The PDK used here is IHP SG13G2 with a modified .lib file: the timing, capacitance and power values were changed, while the .lef, .gds and wire RC files are unchanged. All results below are for the modified .lib, and differ from what the original PDK gives.

$ cat src/rtl/adc_scan_sequencer_pkg.sv
// ---------------------------------------------------------------------------
// adc_scan_sequencer_pkg
// Shared definitions for the ADC scan sequencer: USB command codes, widths,
// the scan state encoding and the FIFO word packing helper.
// No ports (package).
// ---------------------------------------------------------------------------
package adc_scan_sequencer_pkg;

    localparam int NUM_CH   = 4;
    localparam int CH_W     = 2;
    localparam int DATA_W   = 12;
    localparam int CMD_W    = 16;
    localparam int FIFO_W   = 16;
    localparam int SETTLE_W = 8;

    localparam logic [CMD_W-1:0] CMD_ACQ_START  = 16'hF0F0;
    localparam logic [CMD_W-1:0] CMD_ACQ_STOP   = 16'hF0F1;
    localparam logic [11:0]      CMD_CH_MASK_HI = 12'hC00;

    typedef enum logic [2:0] {
        ST_IDLE    = 3'd0,
        ST_SETTLE  = 3'd1,
        ST_CONVERT = 3'd2,
        ST_WAIT    = 3'd3,
        ST_WRITE   = 3'd4,
        ST_NEXT    = 3'd5
    } scan_state_t;

    // FIFO word layout: channel tag in the top bits, zero pad, then the sample.
    function automatic logic [FIFO_W-1:0] pack_fifo_word(
        input logic [CH_W-1:0]   ch,
        input logic [DATA_W-1:0] sample
    );
        return {ch, {(FIFO_W-CH_W-DATA_W){1'b0}}, sample};
    endfunction

endpackage

$ cat src/rtl/adc_scan_sequencer_if.sv
// ---------------------------------------------------------------------------
// adc_scan_sequencer_if
// Bundles the command input, ADC handshake, USB data FIFO write port and
// status outputs of the scan sequencer.
//   master : sequencer side (drives mux select, conv start, FIFO write, status)
//   slave  : environment side (command decoder, ADC front end, FIFO)
// ---------------------------------------------------------------------------
interface adc_scan_sequencer_if;
    import adc_scan_sequencer_pkg::*;

    logic                cmd_valid;
    logic [CMD_W-1:0]    cmd_word;
    logic [CH_W-1:0]     adc_chn_select;
    logic                adc_conv_start;
    logic                adc_data_valid;
    logic [DATA_W-1:0]   adc_data;
    logic                fifo_wr_en;
    logic [FIFO_W-1:0]   fifo_din;
    logic                fifo_full;
    logic                acq_busy;
    logic                overflow;

    modport master (
        input  cmd_valid, cmd_word, adc_data_valid, adc_data, fifo_full,
        output adc_chn_select, adc_conv_start, fifo_wr_en, fifo_din,
               acq_busy, overflow
    );

    modport slave (
        output cmd_valid, cmd_word, adc_data_valid, adc_data, fifo_full,
        input  adc_chn_select, adc_conv_start, fifo_wr_en, fifo_din,
               acq_busy, overflow
    );

endinterface

$ cat src/rtl/adc_scan_sequencer_rr_next_channel.sv
// ---------------------------------------------------------------------------
// rr_next_channel
// Combinational round-robin pick: returns the first enabled channel strictly
// after cur_ch (wrapping), falling back to cur_ch itself when it is the only
// enabled one. Feeding cur_ch = NUM_CH-1 yields the first enabled channel
// counting from 0.
//   mask        in  NUM_CH  channel enable mask
//   cur_ch      in  CH_W    current channel
//   next_ch     out CH_W    next enabled channel (cur_ch if none)
//   any_enabled out 1       mask is non-zero
// ---------------------------------------------------------------------------
module rr_next_channel
    import adc_scan_sequencer_pkg::*;
(
    input  logic [NUM_CH-1:0] mask,
    input  logic [CH_W-1:0]   cur_ch,
    output logic [CH_W-1:0]   next_ch,
    output logic              any_enabled
);

    logic [CH_W-1:0] cand_s;

    // Scan candidates farthest-first so the nearest enabled one wins last;
    // offset NUM_CH wraps back onto cur_ch and has the lowest priority.
    always_comb begin
        next_ch     = cur_ch;
        cand_s      = cur_ch;
        any_enabled = |mask;
        for (int k = NUM_CH; k >= 1; k--) begin
            cand_s  = cur_ch + CH_W'(k);
            next_ch = mask[cand_s] ? cand_s : next_ch;
        end
    end

endmodule

$ cat src/rtl/adc_scan_sequencer.sv
// ---------------------------------------------------------------------------
// adc_scan_sequencer
// Sequences the ADC mux and conversion handshake for continuous round-robin
// acquisition over the enabled channels and writes tagged samples into the
// USB data FIFO. A full FIFO drops the sample and sets the sticky overflow.
//   clk      in  system clock
//   reset_n  in  asynchronous active-low reset
//   bus      master modport of adc_scan_sequencer_if (command, ADC, FIFO,
//            acq_busy, overflow)
// Optional feature macro: ADC_SCAN_TIMEOUT_EN -- abandon a conversion after
// TIMEOUT_CYCLES in WAIT, flag overflow and move to the next channel.
// Without it WAIT blocks until the ADC answers (only reset leaves a hung ADC).
// ---------------------------------------------------------------------------
module adc_scan_sequencer
    import adc_scan_sequencer_pkg::*;
#(
    parameter int SETTLE_CYCLES = 8
`ifdef ADC_SCAN_TIMEOUT_EN
    ,
    parameter int TIMEOUT_CYCLES = 1024
`endif
)
(
    input  logic clk,
    input  logic reset_n,
    adc_scan_sequencer_if.master bus
);

    localparam logic [SETTLE_W-1:0] SETTLE_LAST = SETTLE_W'(SETTLE_CYCLES - 1);

`ifdef ADC_SCAN_TIMEOUT_EN
    localparam int TO_W = $clog2(TIMEOUT_CYCLES + 1);
    localparam logic [TO_W-1:0] TO_LAST = TO_W'(TIMEOUT_CYCLES - 1);
    logic [TO_W-1:0] wait_cnt_r;
`else
    // WAIT has no cycle budget in this build.
`endif

    scan_state_t         state_r;
    logic [NUM_CH-1:0]   ch_mask_r;
    logic                stop_pending_r;
    logic [CH_W-1:0]     cur_ch_r;
    logic [SETTLE_W-1:0] settle_cnt_r;

    logic [CH_W-1:0]     adc_chn_select_r;
    logic                adc_conv_start_r;
    logic                fifo_wr_en_r;
    logic [FIFO_W-1:0]   fifo_din_r;
    logic                acq_busy_r;
    logic                overflow_r;

    logic                is_start_s;
    logic                is_stop_s;
    logic                is_mask_s;
    logic [CH_W-1:0]     next_ch_s;
    logic                next_any_s;
    logic [CH_W-1:0]     first_ch_s;
    logic                first_any_s;

    assign is_start_s = bus.cmd_valid && (bus.cmd_word == CMD_ACQ_START);
    assign is_stop_s  = bus.cmd_valid && (bus.cmd_word == CMD_ACQ_STOP);
    assign is_mask_s  = bus.cmd_valid && (bus.cmd_word[CMD_W-1:4] == CMD_CH_MASK_HI);

    // Advance from the current channel at NEXT.
    rr_next_channel u_rr_next (
        .mask        (ch_mask_r),
        .cur_ch      (cur_ch_r),
        .next_ch     (next_ch_s),
        .any_enabled (next_any_s)
    );

    // Start pick: searching after the last channel gives the lowest enabled one.
    rr_next_channel u_rr_first (
        .mask        (ch_mask_r),
        .cur_ch      (CH_W'(NUM_CH - 1)),
        .next_ch     (first_ch_s),
        .any_enabled (first_any_s)
    );

    // Scan FSM with all outputs registered.
    always_ff @(posedge clk or negedge reset_n) begin
        if (!reset_n) begin
            state_r          <= ST_IDLE;
            ch_mask_r        <= 4'hF;
            stop_pending_r   <= 1'b0;
            cur_ch_r         <= 2'd0;
            settle_cnt_r     <= 8'd0;
            adc_chn_select_r <= 2'd0;
            adc_conv_start_r <= 1'b0;
            fifo_wr_en_r     <= 1'b0;
            fifo_din_r       <= 16'h0000;
            acq_busy_r       <= 1'b0;
            overflow_r       <= 1'b0;
`ifdef ADC_SCAN_TIMEOUT_EN
            wait_cnt_r       <= '0;
`else
`endif
        end else begin
            // Mask updates apply immediately; a running scan sees them at NEXT.
            if (is_mask_s) begin
                ch_mask_r <= bus.cmd_word[NUM_CH-1:0];
            end
            // Stop only matters while scanning; the NEXT branch may override.
            if (is_stop_s && (state_r != ST_IDLE)) begin
                stop_pending_r <= 1'b1;
            end

            case (state_r)
                ST_IDLE: begin
                    if (is_start_s && first_any_s) begin
                        cur_ch_r         <= first_ch_s;
                        adc_chn_select_r <= first_ch_s;
                        settle_cnt_r     <= 8'd0;
                        overflow_r       <= 1'b0;
                        acq_busy_r       <= 1'b1;
                        state_r          <= ST_SETTLE;
                    end
                end
                ST_SETTLE: begin
                    if (settle_cnt_r == SETTLE_LAST) begin
                        adc_conv_start_r <= 1'b1;
                        state_r          <= ST_CONVERT;
                    end else begin
                        settle_cnt_r <= settle_cnt_r + SETTLE_W'(1);
                    end
                end
                ST_CONVERT: begin
                    adc_conv_start_r <= 1'b0;
`ifdef ADC_SCAN_TIMEOUT_EN
                    wait_cnt_r       <= '0;
`else
`endif
                    state_r          <= ST_WAIT;
                end
                ST_WAIT: begin
                    // The write strobe is registered, so the full flag seen
                    // alongside the data decides whether the WRITE cycle writes.
                    if (bus.adc_data_valid) begin
                        if (bus.fifo_full) begin
                            overflow_r <= 1'b1;
                        end else begin
                            fifo_wr_en_r <= 1'b1;
                            fifo_din_r   <= pack_fifo_word(cur_ch_r, bus.adc_data);
                        end
                        state_r <= ST_WRITE;
                    end else begin
`ifdef ADC_SCAN_TIMEOUT_EN
                        if (wait_cnt_r == TO_LAST) begin
                            overflow_r <= 1'b1;
                            state_r    <= ST_NEXT;
                        end else begin
                            wait_cnt_r <= wait_cnt_r + TO_W'(1);
                        end
`else
                        state_r <= ST_WAIT;
`endif
                    end
                end
                ST_WRITE: begin
                    fifo_wr_en_r <= 1'b0;
                    state_r      <= ST_NEXT;
                end
                ST_NEXT: begin
                    if (stop_pending_r || !next_any_s) begin
                        // A stop arriving in this very cycle is moot: we are
                        // already heading to IDLE.
                        stop_pending_r <= 1'b0;
                        acq_busy_r     <= 1'b0;
                        state_r        <= ST_IDLE;
                    end else begin
                        cur_ch_r         <= next_ch_s;
                        adc_chn_select_r <= next_ch_s;
                        settle_cnt_r     <= 8'd0;
                        state_r          <= ST_SETTLE;
                    end
                end
                default: begin
                    adc_conv_start_r <= 1'b0;
                    fifo_wr_en_r     <= 1'b0;
                    stop_pending_r   <= 1'b0;
                    acq_busy_r       <= 1'b0;
                    state_r          <= ST_IDLE;
                end
            endcase
        end
    end

    assign bus.adc_chn_select = adc_chn_select_r;
    assign bus.adc_conv_start = adc_conv_start_r;
    assign bus.fifo_wr_en     = fifo_wr_en_r;
    assign bus.fifo_din       = fifo_din_r;
    assign bus.acq_busy       = acq_busy_r;
    assign bus.overflow       = overflow_r;

endmodule

$ cat src/flat_wrapper.sv
// flat-port wrapper written by rule: the top's interface ports become plain ports
module adc_scan_sequencer_flat import adc_scan_sequencer_pkg::*;
#(
    parameter int SETTLE_CYCLES = 8

)
  (clk, reset_n, bus_cmd_valid, bus_cmd_word, bus_adc_data_valid, bus_adc_data, bus_fifo_full, bus_adc_chn_select, bus_adc_conv_start, bus_fifo_wr_en, bus_fifo_din, bus_acq_busy, bus_overflow);
  adc_scan_sequencer_if bus_i ();
  input  logic clk;
  input  logic reset_n;
  input wire logic [$bits(bus_i.cmd_valid)-1:0] bus_cmd_valid;
  input wire logic [$bits(bus_i.cmd_word)-1:0] bus_cmd_word;
  input wire logic [$bits(bus_i.adc_data_valid)-1:0] bus_adc_data_valid;
  input wire logic [$bits(bus_i.adc_data)-1:0] bus_adc_data;
  input wire logic [$bits(bus_i.fifo_full)-1:0] bus_fifo_full;
  output wire logic [$bits(bus_i.adc_chn_select)-1:0] bus_adc_chn_select;
  output wire logic [$bits(bus_i.adc_conv_start)-1:0] bus_adc_conv_start;
  output wire logic [$bits(bus_i.fifo_wr_en)-1:0] bus_fifo_wr_en;
  output wire logic [$bits(bus_i.fifo_din)-1:0] bus_fifo_din;
  output wire logic [$bits(bus_i.acq_busy)-1:0] bus_acq_busy;
  output wire logic [$bits(bus_i.overflow)-1:0] bus_overflow;
  assign bus_i.cmd_valid = bus_cmd_valid;
  assign bus_i.cmd_word = bus_cmd_word;
  assign bus_i.adc_data_valid = bus_adc_data_valid;
  assign bus_i.adc_data = bus_adc_data;
  assign bus_i.fifo_full = bus_fifo_full;
  assign bus_adc_chn_select = bus_i.adc_chn_select;
  assign bus_adc_conv_start = bus_i.adc_conv_start;
  assign bus_fifo_wr_en = bus_i.fifo_wr_en;
  assign bus_fifo_din = bus_i.fifo_din;
  assign bus_acq_busy = bus_i.acq_busy;
  assign bus_overflow = bus_i.overflow;
  adc_scan_sequencer #(.SETTLE_CYCLES(SETTLE_CYCLES)) u_core (.clk(clk), .reset_n(reset_n), .bus(bus_i));
endmodule
$ cat config.mk
export PLATFORM = ihp-sg13g2
export DESIGN_NAME = adc_scan_sequencer_flat
export DESIGN_NICKNAME = d
export VERILOG_FILES = /design/src/rtl/adc_scan_sequencer_pkg.sv /design/src/rtl/adc_scan_sequencer_if.sv /design/src/rtl/adc_scan_sequencer_rr_next_channel.sv /design/src/rtl/adc_scan_sequencer.sv /design/src/flat_wrapper.sv
export SDC_FILE = /design/constraint.sdc
export NUM_CORES = 1
export LEC_CHECK = 0
export ABC_AREA = 1
export BUFFER_PORTS_ARGS = -buffer_cell sg13g2_buf_2
export CAP_MARGIN = 15
export CORE_MARGIN = 25
export CORE_UTILIZATION = 57
export CTS_BUF_LIST = sg13g2_buf_16
export DETAILED_ROUTE_END_ITERATION = 16
export GPL_TIMING_DRIVEN = 0
export LIB_FILES = /design/modified/sg13g2_stdcell_typ_1p20V_25C.lib
export PLACE_DENSITY = 0.94
export RECOVER_POWER = 50
export SETUP_SLACK_MARGIN = 0.02
export SLEW_MARGIN = 0
export SYNTH_ARGS = -nofsm -noshare
export SYNTH_HDL_FRONTEND = slang
export SYNTH_SLANG_ARGS = --single-unit
$ cat constraint.sdc
create_clock -name clk -period 1.55 [get_ports clk]
set_input_delay 0.2325 -clock clk [delete_from_list [all_inputs] [get_ports clk]]
set_output_delay 0.2325 -clock clk [all_outputs]
set_load 0.01 [all_outputs]
$ cat ihp-sg13g2_excerpts/config.mk
# Some lines of ihp-sg13g2/config.mk
# The design's config.mk overrides what is set with ?=.
export DONT_USE_CELLS += \
sg13g2_lgcp_1 \
sg13g2_sighold \
sg13g2_slgcp_1 \
sg13g2_dfrbp_2
export IO_PLACER_V ?= Metal2
export IO_PLACER_H ?= Metal3
export CORE_MARGIN ?= 17.5
export PLACE_DENSITY ?= 0.65
export MIN_ROUTING_LAYER    ?= Metal2
export MAX_ROUTING_LAYER    ?= Metal5
$ cat ihp-sg13g2_excerpts/tech.lef
# Some lines of ihp-sg13g2/lef/sg13g2_tech.lef
LAYER Metal2
  TYPE ROUTING ;
  DIRECTION VERTICAL ;
  PITCH 0.48 ;
  WIDTH 0.20 ;
END Metal2
LAYER Metal3
  TYPE ROUTING ;
  DIRECTION HORIZONTAL ;
  PITCH 0.42 ;
  WIDTH 0.20 ;
END Metal3
LAYER Metal4
  TYPE ROUTING ;
  DIRECTION VERTICAL ;
  PITCH 0.48 ;
  WIDTH 0.20 ;
END Metal4
LAYER Metal5
  TYPE ROUTING ;
  DIRECTION HORIZONTAL ;
  PITCH 0.42 ;
  WIDTH 0.20 ;
END Metal5
# Some lines of ihp-sg13g2/lef/sg13g2_stdcell.lef
SITE CoreSite
  CLASS CORE ;
  SIZE 0.48 BY 3.78 ;
END CoreSite
$ cat ihp-sg13g2_excerpts/setRC.tcl
# Some lines of ihp-sg13g2/setRC.tcl
# kohm/um and pF/um, for estimates until the routed wires are extracted.
set_layer_rc -layer Metal2 -resistance 2.53519E-03 -capacitance 1.69121E-04
set_layer_rc -layer Metal3 -resistance 1.54329E-03 -capacitance 1.82832E-04
set_layer_rc -layer Metal4 -resistance 6.31424E-04 -capacitance 1.66454E-04
set_layer_rc -layer Metal5 -resistance 6.84051E-04 -capacitance 8.57431E-05
set_wire_rc -signal -resistance 2.07259E-03 -capacitance 1.73072E-04
set_wire_rc -clock -resistance 2.48603E-03 -capacitance 1.44812E-04
$ cat ihp-sg13g2_excerpts/modified/cells.lib
/* modified .lib (not the original values) */
/* An excerpt, not the whole library; the values are the modified ones that the flow read. Cells:
   for some kinds of gate, the type with the most total area after synthesis of run 1. It also
   covers part of the worst setup path after layout of run 1. Some of that path's arcs have their
   delay table, with only the index points near the path's slews and loads. Of an arc's conditions,
   only those that set its delay on the path are kept. The other tables are samples, cut to their
   first index points. Other cells, attributes and tables are omitted. */
/* /design/modified/sg13g2_stdcell_typ_1p20V_25C.lib (modified) */
library (sg13g2_stdcell_typ_1p20V_25C) {
  delay_model : table_lookup;
  capacitive_load_unit (1,pf);
  leakage_power_unit : "1pW";
  time_unit : "1ns";
  voltage_unit : "1V";
  input_threshold_pct_fall : 50;
  input_threshold_pct_rise : 50;
  nom_voltage : 1.2;
  output_threshold_pct_fall : 50;
  output_threshold_pct_rise : 50;
  slew_lower_threshold_pct_fall : 20;
  slew_lower_threshold_pct_rise : 20;
  slew_upper_threshold_pct_fall : 80;
  slew_upper_threshold_pct_rise : 80;
  power_lut_template (POWER_7x7ds1) {
    variable_1 : input_transition_time;
    variable_2 : total_output_net_capacitance;
  }
  lu_table_template (TIMING_DELAY_7x7ds1) {
    variable_1 : input_net_transition;
    variable_2 : total_output_net_capacitance;
  }
  power_lut_template (passive_POWER_7x1ds1) {
    variable_1 : input_transition_time;
  }
  cell (sg13g2_a21oi_1) {
    area : 9.072;
    cell_leakage_power : 65.2519;
    pin (Y) {
      direction : "output";
      function : "!((A1*A2)+B1)";
      max_capacitance : 0.3;
      timing () {
        related_pin : "A1";
        timing_sense : negative_unate;
        timing_type : combinational;
        cell_rise (TIMING_DELAY_7x7ds1) {
          index_1 ("0.0186, 0.0966");
          index_2 ("0.001, 0.0234");
          values ( \
            "0.0394046, 0.150111", \
            "0.0610242, 0.177376" \
          );
        }
      }
    }
    pin (A1) {
      direction : "input";
      capacitance : 0.00286322;
    }
    pin (A2) {
      direction : "input";
      capacitance : 0.00289702;
    }
    pin (B1) {
      direction : "input";
      capacitance : 0.00273438;
    }
  }
  cell (sg13g2_and2_1) {
    area : 9.072;
    cell_leakage_power : 81.1899;
    pin (X) {
      direction : "output";
      function : "(A*B)";
      max_capacitance : 0.3;
      timing () {
        related_pin : "A";
        timing_sense : positive_unate;
        timing_type : combinational;
        cell_rise (TIMING_DELAY_7x7ds1) {
          index_1 ("0.0186, 0.0966, 0.174");
          index_2 ("0.001, 0.0234, 0.039");
          values ( \
            "0.0457453, 0.0932066, 0.123362", \
            "0.0679562, 0.116089, 0.146192", \
            "0.0825316, 0.131235, 0.161493" \
          );
        }
      }
    }
    pin (A) {
      direction : "input";
      capacitance : 0.00233916;
    }
    pin (B) {
      direction : "input";
      capacitance : 0.00233323;
    }
  }
  cell (sg13g2_buf_1) {
    area : 7.2576;
    pin (X) {
      direction : "output";
      function : "A";
      max_capacitance : 0.3;
      timing () {
        related_pin : "A";
        timing_sense : positive_unate;
        timing_type : combinational;
        cell_fall (TIMING_DELAY_7x7ds1) {
          index_1 ("0.0186, 0.0966");
          index_2 ("0.039, 0.0648");
          values ( \
            "0.0899476, 0.126106", \
            "0.111564, 0.147751" \
          );
        }
      }
    }
    pin (A) {
      direction : "input";
      capacitance : 0.00153911;
    }
  }
  cell (sg13g2_buf_2) {
    area : 9.072;
    pin (X) {
      direction : "output";
      function : "A";
      max_capacitance : 0.6;
      timing () {
        related_pin : "A";
        timing_sense : positive_unate;
        timing_type : combinational;
        cell_fall (TIMING_DELAY_7x7ds1) {
          index_1 ("0.0966, 0.174, 0.3294");
          index_2 ("0.001, 0.0468");
          values ( \
            "0.0613171, 0.100894", \
            "0.0763447, 0.117121", \
            "0.0975454, 0.14132" \
          );
        }
      }
    }
    pin (A) {
      direction : "input";
      capacitance : 0.0017811;
    }
  }
  cell (sg13g2_buf_8) {
    area : 23.5872;
    cell_leakage_power : 540.298;
    pin (X) {
      direction : "output";
      function : "A";
      max_capacitance : 2.4;
    }
    pin (A) {
      direction : "input";
      capacitance : 0.00582473;
    }
  }
  cell (sg13g2_dfrbpq_1) {
    area : 48.9888;
    cell_leakage_power : 219.522;
    pin (Q) {
      direction : "output";
      function : "IQ";
      max_capacitance : 0.3;
      timing () {
        related_pin : "CLK";
        timing_sense : non_unate;
        timing_type : rising_edge;
        cell_rise (TIMING_DELAY_7x7ds1) {
          index_1 ("0.0186, 0.0966");
          index_2 ("0.001, 0.0234");
          values ( \
            "0.153186, 0.217125", \
            "0.190005, 0.254508" \
          );
        }
      }
    }
    pin (CLK) {
      direction : "input";
      capacitance : 0.00182799;
      internal_power () {
        rise_power (passive_POWER_7x1ds1) {
          index_1 ("0.0186, 0.0966");
          values ( \
            "0.0104945, 0.0101275" \
          );
        }
      }
    }
    pin (D) {
      direction : "input";
      capacitance : 0.000936949;
    }
    pin (RESET_B) {
      direction : "input";
      capacitance : 0.0033572;
    }
    ff (IQ,IQN) {
      clear : "RESET_B'";
      clocked_on : "CLK";
      next_state : "D";
    }
  }
  cell (sg13g2_inv_1) {
    area : 5.4432;
    cell_leakage_power : 44.1022;
    pin (Y) {
      direction : "output";
      function : "!(A)";
      max_capacitance : 0.3;
    }
    pin (A) {
      direction : "input";
      capacitance : 0.00206456;
    }
  }
  cell (sg13g2_inv_2) {
    area : 7.2576;
    pin (Y) {
      direction : "output";
      function : "!(A)";
      max_capacitance : 0.6;
      timing () {
        related_pin : "A";
        timing_sense : negative_unate;
        timing_type : combinational;
        cell_fall (TIMING_DELAY_7x7ds1) {
          index_1 ("0.0186, 0.0966");
          index_2 ("0.001, 0.0468");
          values ( \
            "0.018687, 0.0774003", \
            "0.0369555, 0.126629" \
          );
        }
      }
    }
    pin (A) {
      direction : "input";
      capacitance : 0.00408591;
    }
  }
  cell (sg13g2_mux2_1) {
    area : 18.144;
    cell_leakage_power : 100.999;
    pin (X) {
      direction : "output";
      function : "(!S*A0)+(S*A1)";
      max_capacitance : 0.3;
      timing () {
        related_pin : "S";
        timing_sense : negative_unate;
        timing_type : combinational;
        when : "(A0 * !A1)";
        cell_rise (TIMING_DELAY_7x7ds1) {
          index_1 ("0.0186, 0.0966");
          index_2 ("0.001, 0.0234, 0.039");
          values ( \
            "0.113251, 0.181108, 0.223917", \
            "0.145886, 0.213845, 0.256668" \
          );
        }
      }
    }
    pin (A0) {
      direction : "input";
      capacitance : 0.00225225;
    }
    pin (A1) {
      direction : "input";
      capacitance : 0.00233653;
    }
    pin (S) {
      direction : "input";
      capacitance : 0.00409075;
    }
  }
  cell (sg13g2_nand2_1) {
    area : 7.2576;
    cell_leakage_power : 50.3723;
    pin (Y) {
      direction : "output";
      function : "!(A*B)";
      max_capacitance : 0.3;
      internal_power () {
        related_pin : "B";
        rise_power (POWER_7x7ds1) {
          index_1 ("0.0186, 0.0966, 0.174");
          index_2 ("0.001, 0.0234");
          values ( \
            "0.00132352, 0.00142363", \
            "0.00122002, 0.00133127", \
            "0.00129895, 0.00128942" \
          );
        }
      }
    }
    pin (A) {
      direction : "input";
      capacitance : 0.0026262;
    }
    pin (B) {
      direction : "input";
      capacitance : 0.00271009;
    }
  }
  cell (sg13g2_nand2_2) {
    area : 10.8864;
    pin (Y) {
      direction : "output";
      function : "!(A*B)";
      max_capacitance : 0.6;
      timing () {
        related_pin : "A";
        timing_sense : negative_unate;
        timing_type : combinational;
        cell_fall (TIMING_DELAY_7x7ds1) {
          index_1 ("0.0966, 0.174");
          index_2 ("0.001, 0.0468");
          values ( \
            "0.0364982, 0.127414", \
            "0.0453446, 0.154382" \
          );
        }
      }
    }
    pin (A) {
      direction : "input";
      capacitance : 0.00508837;
    }
    pin (B) {
      direction : "input";
      capacitance : 0.00519895;
    }
  }
  cell (sg13g2_nor2_2) {
    area : 10.8864;
    cell_leakage_power : 71.3202;
    pin (Y) {
      direction : "output";
      function : "!(A+B)";
      max_capacitance : 0.3;
    }
    pin (A) {
      direction : "input";
      capacitance : 0.00510692;
    }
    pin (B) {
      direction : "input";
      capacitance : 0.0049318;
    }
  }
  cell (sg13g2_nor3_1) {
    area : 9.072;
    pin (Y) {
      direction : "output";
      function : "!(A+B+C)";
      max_capacitance : 0.3;
      timing () {
        related_pin : "C";
        timing_sense : negative_unate;
        timing_type : combinational;
        cell_rise (TIMING_DELAY_7x7ds1) {
          index_1 ("0.0186, 0.0966");
          index_2 ("0.001, 0.0234, 0.039");
          values ( \
            "0.049473, 0.230313, 0.353265", \
            "0.0719352, 0.256788, 0.380223" \
          );
        }
      }
    }
    pin (A) {
      direction : "input";
      capacitance : 0.00264966;
    }
    pin (B) {
      direction : "input";
      capacitance : 0.00265959;
    }
    pin (C) {
      direction : "input";
      capacitance : 0.00255091;
    }
  }
  cell (sg13g2_o21ai_1) {
    area : 9.072;
    cell_leakage_power : 75.984;
    pin (Y) {
      direction : "output";
      function : "!((A1+A2)*B1)";
      max_capacitance : 0.3;
      timing () {
        related_pin : "A1";
        timing_sense : negative_unate;
        timing_type : combinational;
        cell_rise (TIMING_DELAY_7x7ds1) {
          index_1 ("0.0186, 0.0966, 0.174");
          index_2 ("0.001, 0.0234");
          values ( \
            "0.043447, 0.145358", \
            "0.0619764, 0.166421", \
            "0.0740246, 0.184447" \
          );
        }
      }
      internal_power () {
        related_pin : "B1";
        rise_power (POWER_7x7ds1) {
          index_1 ("0.0186, 0.0966, 0.174");
          index_2 ("0.001, 0.0234, 0.039");
          values ( \
            "0.00220946, 0.00287948, 0.00286953", \
            "0.00200937, 0.00257155, 0.00262239", \
            "0.00220282, 0.00238282, 0.00256072" \
          );
        }
      }
    }
    pin (A1) {
      direction : "input";
      capacitance : 0.00320297;
    }
    pin (A2) {
      direction : "input";
      capacitance : 0.00317357;
    }
    pin (B1) {
      direction : "input";
      capacitance : 0.00304915;
    }
  }
  cell (sg13g2_tielo) {
    area : 7.2576;
    cell_leakage_power : 24.8746;
    pin (L_LO) {
      direction : "output";
      function : "0";
    }
  }
  cell (sg13g2_xnor2_1) {
    area : 14.5152;
    cell_leakage_power : 103.227;
    pin (Y) {
      direction : "output";
      function : "!(A^B)";
      max_capacitance : 0.3;
      timing () {
        related_pin : "A";
        timing_sense : non_unate;
        timing_type : combinational;
        cell_rise (TIMING_DELAY_7x7ds1) {
          index_1 ("0.0186, 0.0966");
          index_2 ("0.001, 0.0234, 0.039");
          values ( \
            "0.0462367, 0.158453, 0.234895", \
            "0.0696471, 0.185796, 0.262547" \
          );
        }
      }
    }
    pin (A) {
      direction : "input";
      capacitance : 0.00466609;
    }
    pin (B) {
      direction : "input";
      capacitance : 0.0042233;
    }
  }
}
(results with the modified .lib)
# Use of the excerpt's cells after synthesis of run 1
synth_cells_by_type:
  columns: ["lib_cell", "n", "total_area_um2"]
  rows:
  - ["dfrbpq_1", 36, 1763.6]
  - ["nand2_1", 42, 304.8]
  - ["o21ai_1", 27, 244.9]
  - ["mux2_1", 12, 217.7]
  - ["inv_1", 30, 163.3]
  - ["nor2_2", 9, 98.0]
  - ["nand2_2", 6, 65.3]
  - ["a21oi_1", 7, 63.5]
  - ["and2_1", 5, 45.4]
  - ["xnor2_1", 2, 29.0]
  - ["buf_8", 1, 23.6]
  - ["buf_1", 3, 21.8]
  - ["nor3_1", 2, 18.1]
  - ["inv_2", 2, 14.5]
  - ["buf_2", 1, 9.1]
  - ["tielo", 1, 7.3]
  - ["other types (13)", 43, 408.2]
  - ["total", 229, 3498.1]

# Worst setup path after layout of run 1, arc by arc
# Loads are pin plus wire capacitance. Wire resistance can move a delay away from a plain table lookup.
layout_launch:
  path_type: "register -> register"
  launch_clock_arrival_ns: 0.0875
layout_path_arcs:
  columns: ["lib_cell", "arc", "edges", "wire_delay_in_ns", "input_transition_ns", "fanout", "output_load_pF", "cell_delay_ns", "t_out_ns"]
  rows:
  - ["dfrbpq_1", "CLK to Q", "rise to rise", 0.0000, 0.0122, 4, 0.0215, 0.2085, 0.2960]
  - ["inv_2", "A to Y", "rise to fall", 0.0002, 0.0925, 4, 0.0221, 0.0763, 0.3726]
  - ["nor3_1", "C to Y", "fall to rise", 0.0002, 0.0570, 2, 0.0094, 0.1293, 0.5021]
  - ["nand2_2", "A to Y", "rise to fall", 0.0001, 0.1381, 8, 0.0411, 0.1289, 0.6310]
  - ["buf_2", "A to X", "fall to fall", 0.0003, 0.1141, 3, 0.0177, 0.0792, 0.7105]
  - ["buf_1", "A to X", "fall to fall", 0.0001, 0.0260, 8, 0.0408, 0.0938, 0.8044]
  - ["mux2_1", "S to X", "fall to rise", 0.0006, 0.0827, 1, 0.0084, 0.1624, 0.9673]
layout_capture:
  t_arrival_ns: 0.9674
  t_required_ns: 1.5146
  setup_slack_ns: 0.5471

(results with the modified .lib)
==> impl_metrics.env, run 1 <==
export IMPL_cp_startpoint="u_core.state_r[0]$_DFFE_PN0P_"
export IMPL_final_nets=334
export IMPL_die_x_um=128.3
export IMPL_n_tap_cell=0
export IMPL_slowest_stage="dfrbpq_1"
export IMPL_crit_required_ns=1.51
export IMPL_reg2regPathDepth=6
export IMPL_mostFrequentLayoutCells="nand2_1, buf_2, dfrbpq_1"
export IMPL_hold_buffers=0
export IMPL_grt_pass1_vias=1885
export IMPL_io_pin_count=55
export IMPL_syn_avg_cell_area_um2=15.28
export IMPL_p_sw_uw=271.6
export IMPL_crit_chain="inv_2 > nor3_1 > nand2_2 > buf_2 > buf_1 > mux2_1"
export IMPL_drc=0
export IMPL_htree_levels=3
export IMPL_grt_overflow=0
export IMPL_rrSetupSlack_ns=0.55
export IMPL_wl_per_cell_um=25.04
export IMPL_wl_um=7587
export IMPL_syn_area_mm2=0.003498
export IMPL_cts_buffers=9
export IMPL_critPathLaunchType="register"
export IMPL_cp_max_fo=8
export IMPL_post_cts_setup_buffers=0
export IMPL_ir_worst_vdd_uv=3716
export IMPL_antenna_found_initial=0
export IMPL_grt_total_usage_pct=6.710
export IMPL_dieArea_mm2=0.01647
export IMPL_num_rows=20
export IMPL_combPwrFrac_pct=2.7
export IMPL_cts_buffer_depth=2
export IMPL_max_slew_margin_pct=91.38
export IMPL_ant_nets=0
export IMPL_drt_pass1_iter_count=4
export IMPL_grt_start_max_net_pins=9
export IMPL_p_leak_uw=0.06485
export IMPL_synthDistinctLibCells=29
export IMPL_slew_viol_final=0
export IMPL_syn2layout_area_growth_pct=26.92
export IMPL_num_antenna_cells=0
export IMPL_cts_root_buf="buf_16"
export IMPL_timing_final_ws_setup_ns=0.5471
export IMPL_critical_path_class="register to register"
export IMPL_switching_share_pct=11.86
export IMPL_crit_arrival_ns=0.97
export IMPL_drt_iter0_markers=102
export IMPL_fillers=244
export IMPL_cp_end_kind="register"
export IMPL_synth_top_area_cell="dfrbpq_1"
export IMPL_clkSlewWorstSetupHoldPaths_ns=0.01
export IMPL_synth_top_area_share_pct=50.42
export IMPL_rsz0062_at_grt="false"
export IMPL_max_freq_mhz=997.1
export IMPL_core_region_area_mm2=0.005879
export IMPL_path_depth=6
export IMPL_holdCritPathClass="input pin to register"
export IMPL_synth_seq_cells=36
export IMPL_yosysWarningCount=1
export IMPL_seq_power_share_pct=51.5
export IMPL_synth_cells=229
export IMPL_worstMarginPinSlew_ns=0.2161
export IMPL_r2r_start="u_core.state_r[0]$_DFFE_PN0P_"
export IMPL_layout_commonest_cell="nand2_1"
export IMPL_synthTopCellsByArea="dfrbpq_1, nand2_1, o21ai_1, mux2_1, inv_1"
export IMPL_r2r_end="u_core.bus.fifo_din[11]$_DFFE_PN0P_"
export IMPL_ctsResizeCount=0
export IMPL_grt_pass1_wl_um=12130
export IMPL_drive_gt1_share_pct=22.44
export IMPL_power_density_mw_per_mm2=515.7
export IMPL_period_needed_ns=1.003
export IMPL_path_buf_inv=3
export IMPL_vias=1785
export IMPL_place_gp_congestion=0.5578
export IMPL_drv_cap=0
export IMPL_clkPwrFrac_pct=45.8
export IMPL_cp_top_family="simple AND/OR/NAND/NOR gates"
export IMPL_finalHoldViolCount=0
export IMPL_cts_tree="done"
export IMPL_hpwl_um=5665
export IMPL_place_ws_ns=0.5004
export IMPL_period_share_pct=64.70
export IMPL_worstSkewPairLatency_ns=0.09
export IMPL_drv_fanout=0
export IMPL_vias_per_cell=5.891
export IMPL_yosysSeqAreaShare_pct=50.42
export IMPL_io_buffers=52
export IMPL_outcome="finished clean"
export IMPL_slowest_delay_ns=0.21
export IMPL_clock_skew_ns=0.004422
export IMPL_endpoint="u_core.bus.fifo_din[11]$_DFFE_PN0P_"
export IMPL_p_int_uw=2018
export IMPL_setup_viol=0
export IMPL_fin_setup_tns_ns=0
export IMPL_cts_sinks=36
export IMPL_fp_dieH_um=128.3
export IMPL_initial_core_util_pct=59.51
==> cell families after synthesis <==
| family | count (synthesis) | share of synthesized area, % |
|---|---|---|
| buf+inv | 38 | 6.950 |
| compound gates | 37 | 9.906 |
| mux | 12 | 6.224 |
| flops | 36 | 50.42 |
| simple gates | 102 | 25.05 |
| other cells | 1 | 0.2075 |
| xor+xnor | 3 | 1.245 |
==> metal layers <==
| layer | vias to the layer above | routed length, um | GRT usage (%) |
|---|---|---|---|
| Metal5 | - | 6 | 0 |
| Metal4 | 2 | 241 | 0.02883 |
| Metal3 | 59 | 3600 | 10.82 |
| Metal2 | 810 | 3739 | 16.63 |
| Metal1 | 914 | - | - |
==> sequential cells by signal, summed over array words and instances (netlist names) <==
| name | count |
|---|---|
| u_core.bus.acq_busy | 1 |
| u_core.bus.adc_chn_select | 2 |
| u_core.bus.adc_conv_start | 1 |
| u_core.bus.fifo_din | 14 |
| u_core.bus.fifo_wr_en | 1 |
| u_core.bus.overflow | 1 |
| u_core.ch_mask_r | 4 |
| u_core.settle_cnt_r | 8 |
| u_core.state_r | 3 |
| u_core.stop_pending_r | 1 |
==> power groups by stage <==
stage | Sequential, uW | Clock [uW] | Combinational [uW]
5_1_grt | 1180 | 1100 | 68.6
3_3_place_gp | 1180 | 0 | 54.1
4_1_cts | 1180 | 1060 | 61.3
6_report | 1180 | 1050 | 61.4
3_5_place_dp | 1180 | 0 | 60.3
2_1_floorplan | 1180 | 0 | 17.4
==> cell type report <==
class	count	area [um^2]	area share, %
flip-flops and latches	36	1764	39.72
plain buffers	5	54.43	1.226
tie cells	2	14.52	0.3269
clock buffers	9	408.2	9.195
repair buffers	60	504.4	11.36
multi-input cells	154	1484	33.43
inverters	33	188.7	4.250
clock inverters	4	21.77	0.4904
==> worst min path at each step <==
stage,start,endpoint,cells after the start
detailed placement,u_core.bus.fifo_din[14]$_DFFE_PN0P_,u_core.bus.fifo_din[14]$_DFFE_PN0P_,2
CTS,bus_cmd_word[1],u_core.ch_mask_r[1]$_DFFE_PN1P_,2
finish,bus_cmd_word[1],u_core.ch_mask_r[1]$_DFFE_PN1P_,2
global route,bus_cmd_word[3],u_core.ch_mask_r[3]$_DFFE_PN1P_,2
global placement,u_core.bus.fifo_din[15]$_DFFE_PN0P_,u_core.bus.fifo_din[15]$_DFFE_PN0P_,2
floorplan,u_core.stop_pending_r$_DFF_PN0_,u_core.stop_pending_r$_DFF_PN0_,2
==> per-stage QoR <==
stage	power, uW	area [um^2]	cells	utilization, %	hold slack [ns]
2_1_floorplan	1201	3505	230	-	0.2303
6_report	2290	4440	303	75.52	0.2497
3_3_place_gp	1237	3977	282	67.65	0.2395
5_1_grt	2352	4440	303	75.52	0.2372
4_1_cts	2299	4465	303	75.96	0.2425
3_5_place_dp	1244	4035	290	68.64	0.2471
==> synth_stat cells <==
cell / instances
a21o_1: 1
a21oi_1: 7
a221oi_1: 1
a22oi_1: 1
and2_1: 5
buf_1: 3
buf_2: 1
buf_8: 1
dfrbpq_1: 36
inv_1: 30
inv_2: 2
inv_4: 1
mux2_1: 12
nand2_1: 42
nand2_2: 6
nand2b_1: 4
nand3_1: 15
nand3b_1: 1
nand4_1: 3
nor2_1: 11
nor2_2: 9
nor2b_1: 1
nor3_1: 2
nor3_2: 1
nor4_1: 2
o21ai_1: 27
tielo: 1
xnor2_1: 2
xor2_1: 1
(Power assumes the default switching activity.)
==> run 2, diff against run 1 <==
CORE_UTILIZATION = 48   (was 57)
PLACE_DENSITY = 0.85   (was 0.94)
clock period = 0.8 ns   (was 1.55 ns; I/O delays follow)
(results with the modified .lib)
==> run 2 against run 1 <==
Net effect: the flow now finishes with violations (setup timing); maximum frequency increased by 13%; cell area increased by 15%; utilization shrank 2.7 points; sequential power grew 94%; routed wire length is 22% higher; sequential share of layout area is 4.8 points lower; final cell count is 21% higher; largest cell class unchanged.
==> impl_metrics.env, run 2 (synthesis results as in run 1) <==
export IMPL_setup_viol=10
export IMPL_multiInputGateArea_mm2=0.001586
export IMPL_dieArea_mm2=0.01833
export IMPL_io_pin_count=55
export IMPL_period_needed_ns=0.8857
export IMPL_cts_buffers=9
export IMPL_drc=0
export IMPL_clock_skew_ns=0.003583
export IMPL_drv_fanout=0
export IMPL_max_freq_mhz=1129
export IMPL_cts_buffer_depth=2
export IMPL_cts_root_buf="buf_16"
export IMPL_outcome="finished, violations left"
export IMPL_rsz0062_at_grt="true"
export IMPL_hpwl_um=5469
export IMPL_finalHoldViolCount=0
export IMPL_drt_iter0_markers=124
export IMPL_holdCritPathClass="input pin to register"
export IMPL_crit_arrival_ns=0.85
export IMPL_crit_required_ns=0.76
export IMPL_cp_max_fo=6
export IMPL_num_rows=22
export IMPL_vias=2079
export IMPL_cts_tree="done"
export IMPL_failed_checks="setup timing"
export IMPL_drive_gt1_share_pct=31.61
export IMPL_drv_cap=0
export IMPL_place_gp_congestion=0.5630
export IMPL_cts_sinks=36
export IMPL_syn2layout_area_growth_pct=46.16
export IMPL_critical_path_class="register to register"
export IMPL_grt_start_max_net_pins=9
export IMPL_grt_overflow=0
export IMPL_grt_pass1_vias=1998
export IMPL_hold_buffers=0
export IMPL_wl_metal4_um=549
export IMPL_place_area_mm2=0.004035
export IMPL_wl_um=9252
export IMPL_antenna_found_initial=0
export IMPL_grt_pass1_wl_um=12640
export IMPL_slew_viol_final=0
export IMPL_seq_area_mm2=0.001787
export IMPL_timing_final_ws_setup_ns=-0.08572
export IMPL_drt_pass1_iter_count=4
export IMPL_die_x_um=135.4
export IMPL_final_area_mm2=0.005113
export IMPL_max_slew_margin_pct=93.97
export IMPL_ir_worst_vdd_uv=7623
export IMPL_rrSetupSlack_ns=-0.09
export IMPL_wl_metal3_um=3989
export IMPL_layout_commonest_cell="buf_1"
export IMPL_period_share_pct=110.7
export IMPL_fp_dieH_um=135.4
export IMPL_largest_reg_flops=14
export IMPL_worstMarginPinSlew_ns=0.1513
export IMPL_critPathLaunchType="register"
export IMPL_power_density_mw_per_mm2=877.1
export IMPL_fillers=290
export IMPL_clkSlewWorstSetupHoldPaths_ns=0.01
export IMPL_num_antenna_cells=0
export IMPL_ant_nets=0
export IMPL_core_region_area_mm2=0.007025
export IMPL_initial_core_util_pct=49.79
export IMPL_vias_per_cell=5.665
export IMPL_metal2_length_um=4713
export IMPL_n_tap_cell=0
export IMPL_io_buffers=52
export IMPL_worstSkewPairLatency_ns=0.09
export IMPL_p_leak_uw=0.08586
export IMPL_mostFrequentLayoutCells="buf_1, buf_2, inv_1, nand2_1, o21ai_1"
export IMPL_cp_end_kind="register"
export IMPL_grt_total_usage_pct=6.267
export IMPL_wl_per_cell_um=25.21
export IMPL_htree_levels=3
export IMPL_final_nets=398
export IMPL_whs_ns=0.1361
==> run 2: worst paths after layout <==
check,start,end,cells after the start
setup / recovery,u_core.state_r[0]$_DFFE_PN0P_,u_core.settle_cnt_r[7]$_DFFE_PN0P_,9
hold / removal,bus_cmd_word[3],u_core.ch_mask_r[3]$_DFFE_PN1P_,2
setup reg to reg,u_core.state_r[0]$_DFFE_PN0P_,u_core.settle_cnt_r[7]$_DFFE_PN0P_,9
hold reg to reg,u_core.bus.fifo_din[14]$_DFFE_PN0P_,u_core.bus.fifo_din[14]$_DFFE_PN0P_,2
max in group asynchronous,reset_n,u_core.settle_cnt_r[3]$_DFFE_PN0P_,3
min in group asynchronous,reset_n,u_core.ch_mask_r[0]$_DFFE_PN1P_,2
==> run 2: stage by stage <==
stage	total power (uW)	utilization [%]	setup slack [ns]	cells	TNS, ns
after floorplan	2327	-	0.02405	230	0
after global placement	2397	56.61	-0.09327	282	-1.230
after detailed placement	2411	57.44	-0.1849	290	-2.615
after CTS	4454	69.06	0.02146	343	0
after global routing	4591	72.78	-0.1329	367	-0.8199
final	4484	72.78	-0.08572	367	-0.4415
==> run 2: metal layers <==
metal   GRT usage [%]  vias to the layer above  share of wire (%)
Metal5              0                        -                  0
Metal4              0                        0                5.9
Metal3          9.878                       89                 43
Metal2          15.89                      939                 51
Metal1              -                     1051                  -
==> run 2: what timing repair did <==
item	in CTS	in global routing
setup endpoints to repair	28	24
gates resized for setup	27	28
setup buffers	40	32
pin swaps	10	20
==> run 2: cell type report <==
cell class	count	area share (%)
flip-flops and latches	36	34.95
multi-input cells	154	31.01
repair buffers	124	20.01
clock buffers	9	7.984
inverters	33	4.258
plain buffers	5	1.065
clock inverters	4	0.4258
tie cells	2	0.2839
==> run 2: where the power goes <==
group | switching, uW | total [uW] | internal (uW)
Sequential | 3.62 | 2290 | 2280
Clock | 491 | 2060 | 1570
Combinational | 67.9 | 135 | 66.8
==> run 2: worst max-delay path, stage by stage (launching register included) <==
cell and delay [ns]:
dfrbpq_2 0.20, inv_4 0.04, nor3_2 0.07, buf_2 0.07, buf_1 0.04, nand3_1 0.08
o21ai_1 0.06, nor2_2 0.07, buf_2 0.06, o21ai_1 0.07
==> run 3, diff against run 2 <==
CTS_BUF_LIST = default   (was sg13g2_buf_16)
(results with the modified .lib)
==> run 3 against run 2 <==
Net effect: the flow still finishes with violations (setup timing); sequential cell count unchanged; combinational power about the same; sequential power is essentially flat; utilization shrank 3.1 points; clock power decreased by 63%; routed wire length fell by 1.4%; critical path type unchanged; largest power group unchanged; highest routed layer unchanged.
==> impl_metrics.env, run 3 (synthesis results as in run 1) <==
export IMPL_outcome="finished, violations left"
export IMPL_failed_checks="setup timing"
export IMPL_htree_levels=3
export IMPL_switching_share_pct=13.10
export IMPL_slowest_stage="dfrbpq_2"
export IMPL_initial_core_util_pct=49.79
export IMPL_ir_worst_vdd_uv=7309
export IMPL_num_rows=22
export IMPL_cts_sinks=36
export IMPL_p_int_uw=2758
export IMPL_hpwl_um=5469
export IMPL_syn2layout_area_growth_pct=39.94
export IMPL_drt_iter0_markers=149
export IMPL_combPwrFrac_pct=4.3
export IMPL_num_antenna_cells=0
export IMPL_io_pin_count=55
export IMPL_antenna_found_initial=0
export IMPL_drv_cap=0
export IMPL_cts_root_buf="buf_4"
export IMPL_core_region_area_mm2=0.007025
export IMPL_worstSkewPairLatency_ns=0.12
export IMPL_die_x_um=135.4
export IMPL_power_uw=3173
export IMPL_seq_power_share_pct=71.9
export IMPL_whs_ns=0.09734
export IMPL_grt_pass1_wl_um=12430
export IMPL_slew_viol_final=0
export IMPL_period_share_pct=106.5
export IMPL_fin_util_pct=69.68
export IMPL_wl_um=9125
export IMPL_cp_top_family="simple AND/OR/NAND/NOR gates"
export IMPL_timing_final_ws_setup_ns=-0.05215
export IMPL_drc=0
export IMPL_clkPwrFrac_pct=23.8
export IMPL_cts_buffer_depth=2
export IMPL_grt_start_max_net_pins=9
export IMPL_finalHoldViolCount=0
export IMPL_cts_buffers=9
export IMPL_path_buf_inv=1
export IMPL_max_slew_margin_pct=94.33
export IMPL_final_nets=404
export IMPL_setup_viol=9
export IMPL_holdCritPathClass="input pin to register"
export IMPL_power_density_mw_per_mm2=648.3
export IMPL_vias_per_cell=5.649
export IMPL_grt_pass1_vias=2022
export IMPL_drv_fanout=0
export IMPL_max_freq_mhz=1174
export IMPL_dieArea_mm2=0.01833
export IMPL_clkSlewWorstSetupHoldPaths_ns=0.02
export IMPL_crit_arrival_ns=0.85
export IMPL_critPathLaunchType="register"
export IMPL_place_gp_congestion=0.5630
export IMPL_slowest_delay_ns=0.18
export IMPL_io_buffers=52
export IMPL_cts_tree="done"
export IMPL_largest_reg_flops=14
export IMPL_path_common_cell="o21ai_1"
export IMPL_layout_commonest_cell="buf_1"
export IMPL_rsz0062_at_grt="true"
export IMPL_period_needed_ns=0.8521
export IMPL_vias=2107
export IMPL_grt_total_usage_pct=6.099
export IMPL_crit_chain="nor4_2 > nand3_1 > o21ai_1 > nor2_2 > buf_2 > o21ai_1"
export IMPL_n_tap_cell=0
export IMPL_cp_end_kind="register"
export IMPL_crit_required_ns=0.80
export IMPL_grt_overflow=0
export IMPL_worstMarginPinSlew_ns=0.1421
export IMPL_p_sw_uw=415.7
export IMPL_drive_gt1_share_pct=32.71
export IMPL_ant_nets=0
export IMPL_cp_max_fo=6
export IMPL_p_leak_uw=0.08467
export IMPL_fin_setup_tns_ns=-0.2332
export IMPL_critical_path_class="register to register"
export IMPL_clock_skew_ns=0.002915
export IMPL_mostFrequentLayoutCells="buf_1, buf_2, nand2_1"
export IMPL_wl_per_cell_um=24.46
export IMPL_fp_dieH_um=135.4
export IMPL_drt_pass1_iter_count=4
run 3: cell count changes in the layout (fill, tap and decap cells not counted), moves of 2 or more:
cell,before,now
buf_16,10,1
buf_4,1,10
buf_2,44,50
inv_2,2,5
inv_1,30,28
nor2_1,3,5
nor2_2,17,15
run 3: through the flow:
stage	area (um^2)	cells	setup WS [ns]
5_1_grt	4895	373	-0.09951
2_1_floorplan	3505	230	0.02405
6_report	4895	373	-0.05215
3_3_place_gp	3977	282	-0.09327
4_1_cts	4650	353	0.01869
3_5_place_dp	4035	290	-0.1849
run 3: layout make-up:
cell class / instances / area (um^2)
Fill cell: 319 / 2130
Sequential cell: 36 / 1787
Multi-Input combinational cell: 154 / 1575
Timing Repair Buffer: 130 / 1080
Inverter: 33 / 217.7
Clock buffer: 9 / 130.6
Buffer: 5 / 68.95
Clock inverter: 4 / 21.77
Tie cell: 2 / 14.52
run 3: repair_timing:
action                                  in CTS  in global routing
resized for setup                           29                 23
setup buffers                               50                 26
hold buffers                                 0                  0
pin swaps                                    9                 22
endpoints found under the setup margin      28                 24
run 3: worst paths after layout:
check	start	end	slack, ns	cells past startpoint
hold / removal	bus_cmd_word[3]	u_core.ch_mask_r[3]$_DFFE_PN1P_	0.1	2
max in group asynchronous	reset_n	u_core.bus.fifo_din[0]$_DFFE_PN0P_	0.39	3
setup reg to reg	u_core.settle_cnt_r[7]$_DFFE_PN0P_	u_core.settle_cnt_r[0]$_DFFE_PN0P_	-0.05	6
min in group asynchronous	reset_n	u_core.settle_cnt_r[6]$_DFFE_PN0P_	0.24	2
setup / recovery	u_core.settle_cnt_r[7]$_DFFE_PN0P_	u_core.settle_cnt_r[0]$_DFFE_PN0P_	-0.05	6
hold reg to reg	u_core.bus.fifo_din[14]$_DFFE_PN0P_	u_core.bus.fifo_din[14]$_DFFE_PN0P_	0.26	2
run 3: power groups by stage:
stage	Sequential, uW	Clock (uW)	Combinational [uW]
final	2280	754	136
after floorplan	2290	0	33.7
after detailed placement	2290	0	118
after global placement	2290	0	105
after CTS	2280	753	128
after global routing	2280	846	152
run 3: per-layer routing:
metal / vias up / GRT usage, % / routed length (um)
Metal2: 912 / 14.68 / 4308
Metal4: 0 / 0.07712 / 888
Metal5: - / 0 / 0
Metal3: 139 / 10.15 / 3928
Metal1: 1056 / - / -
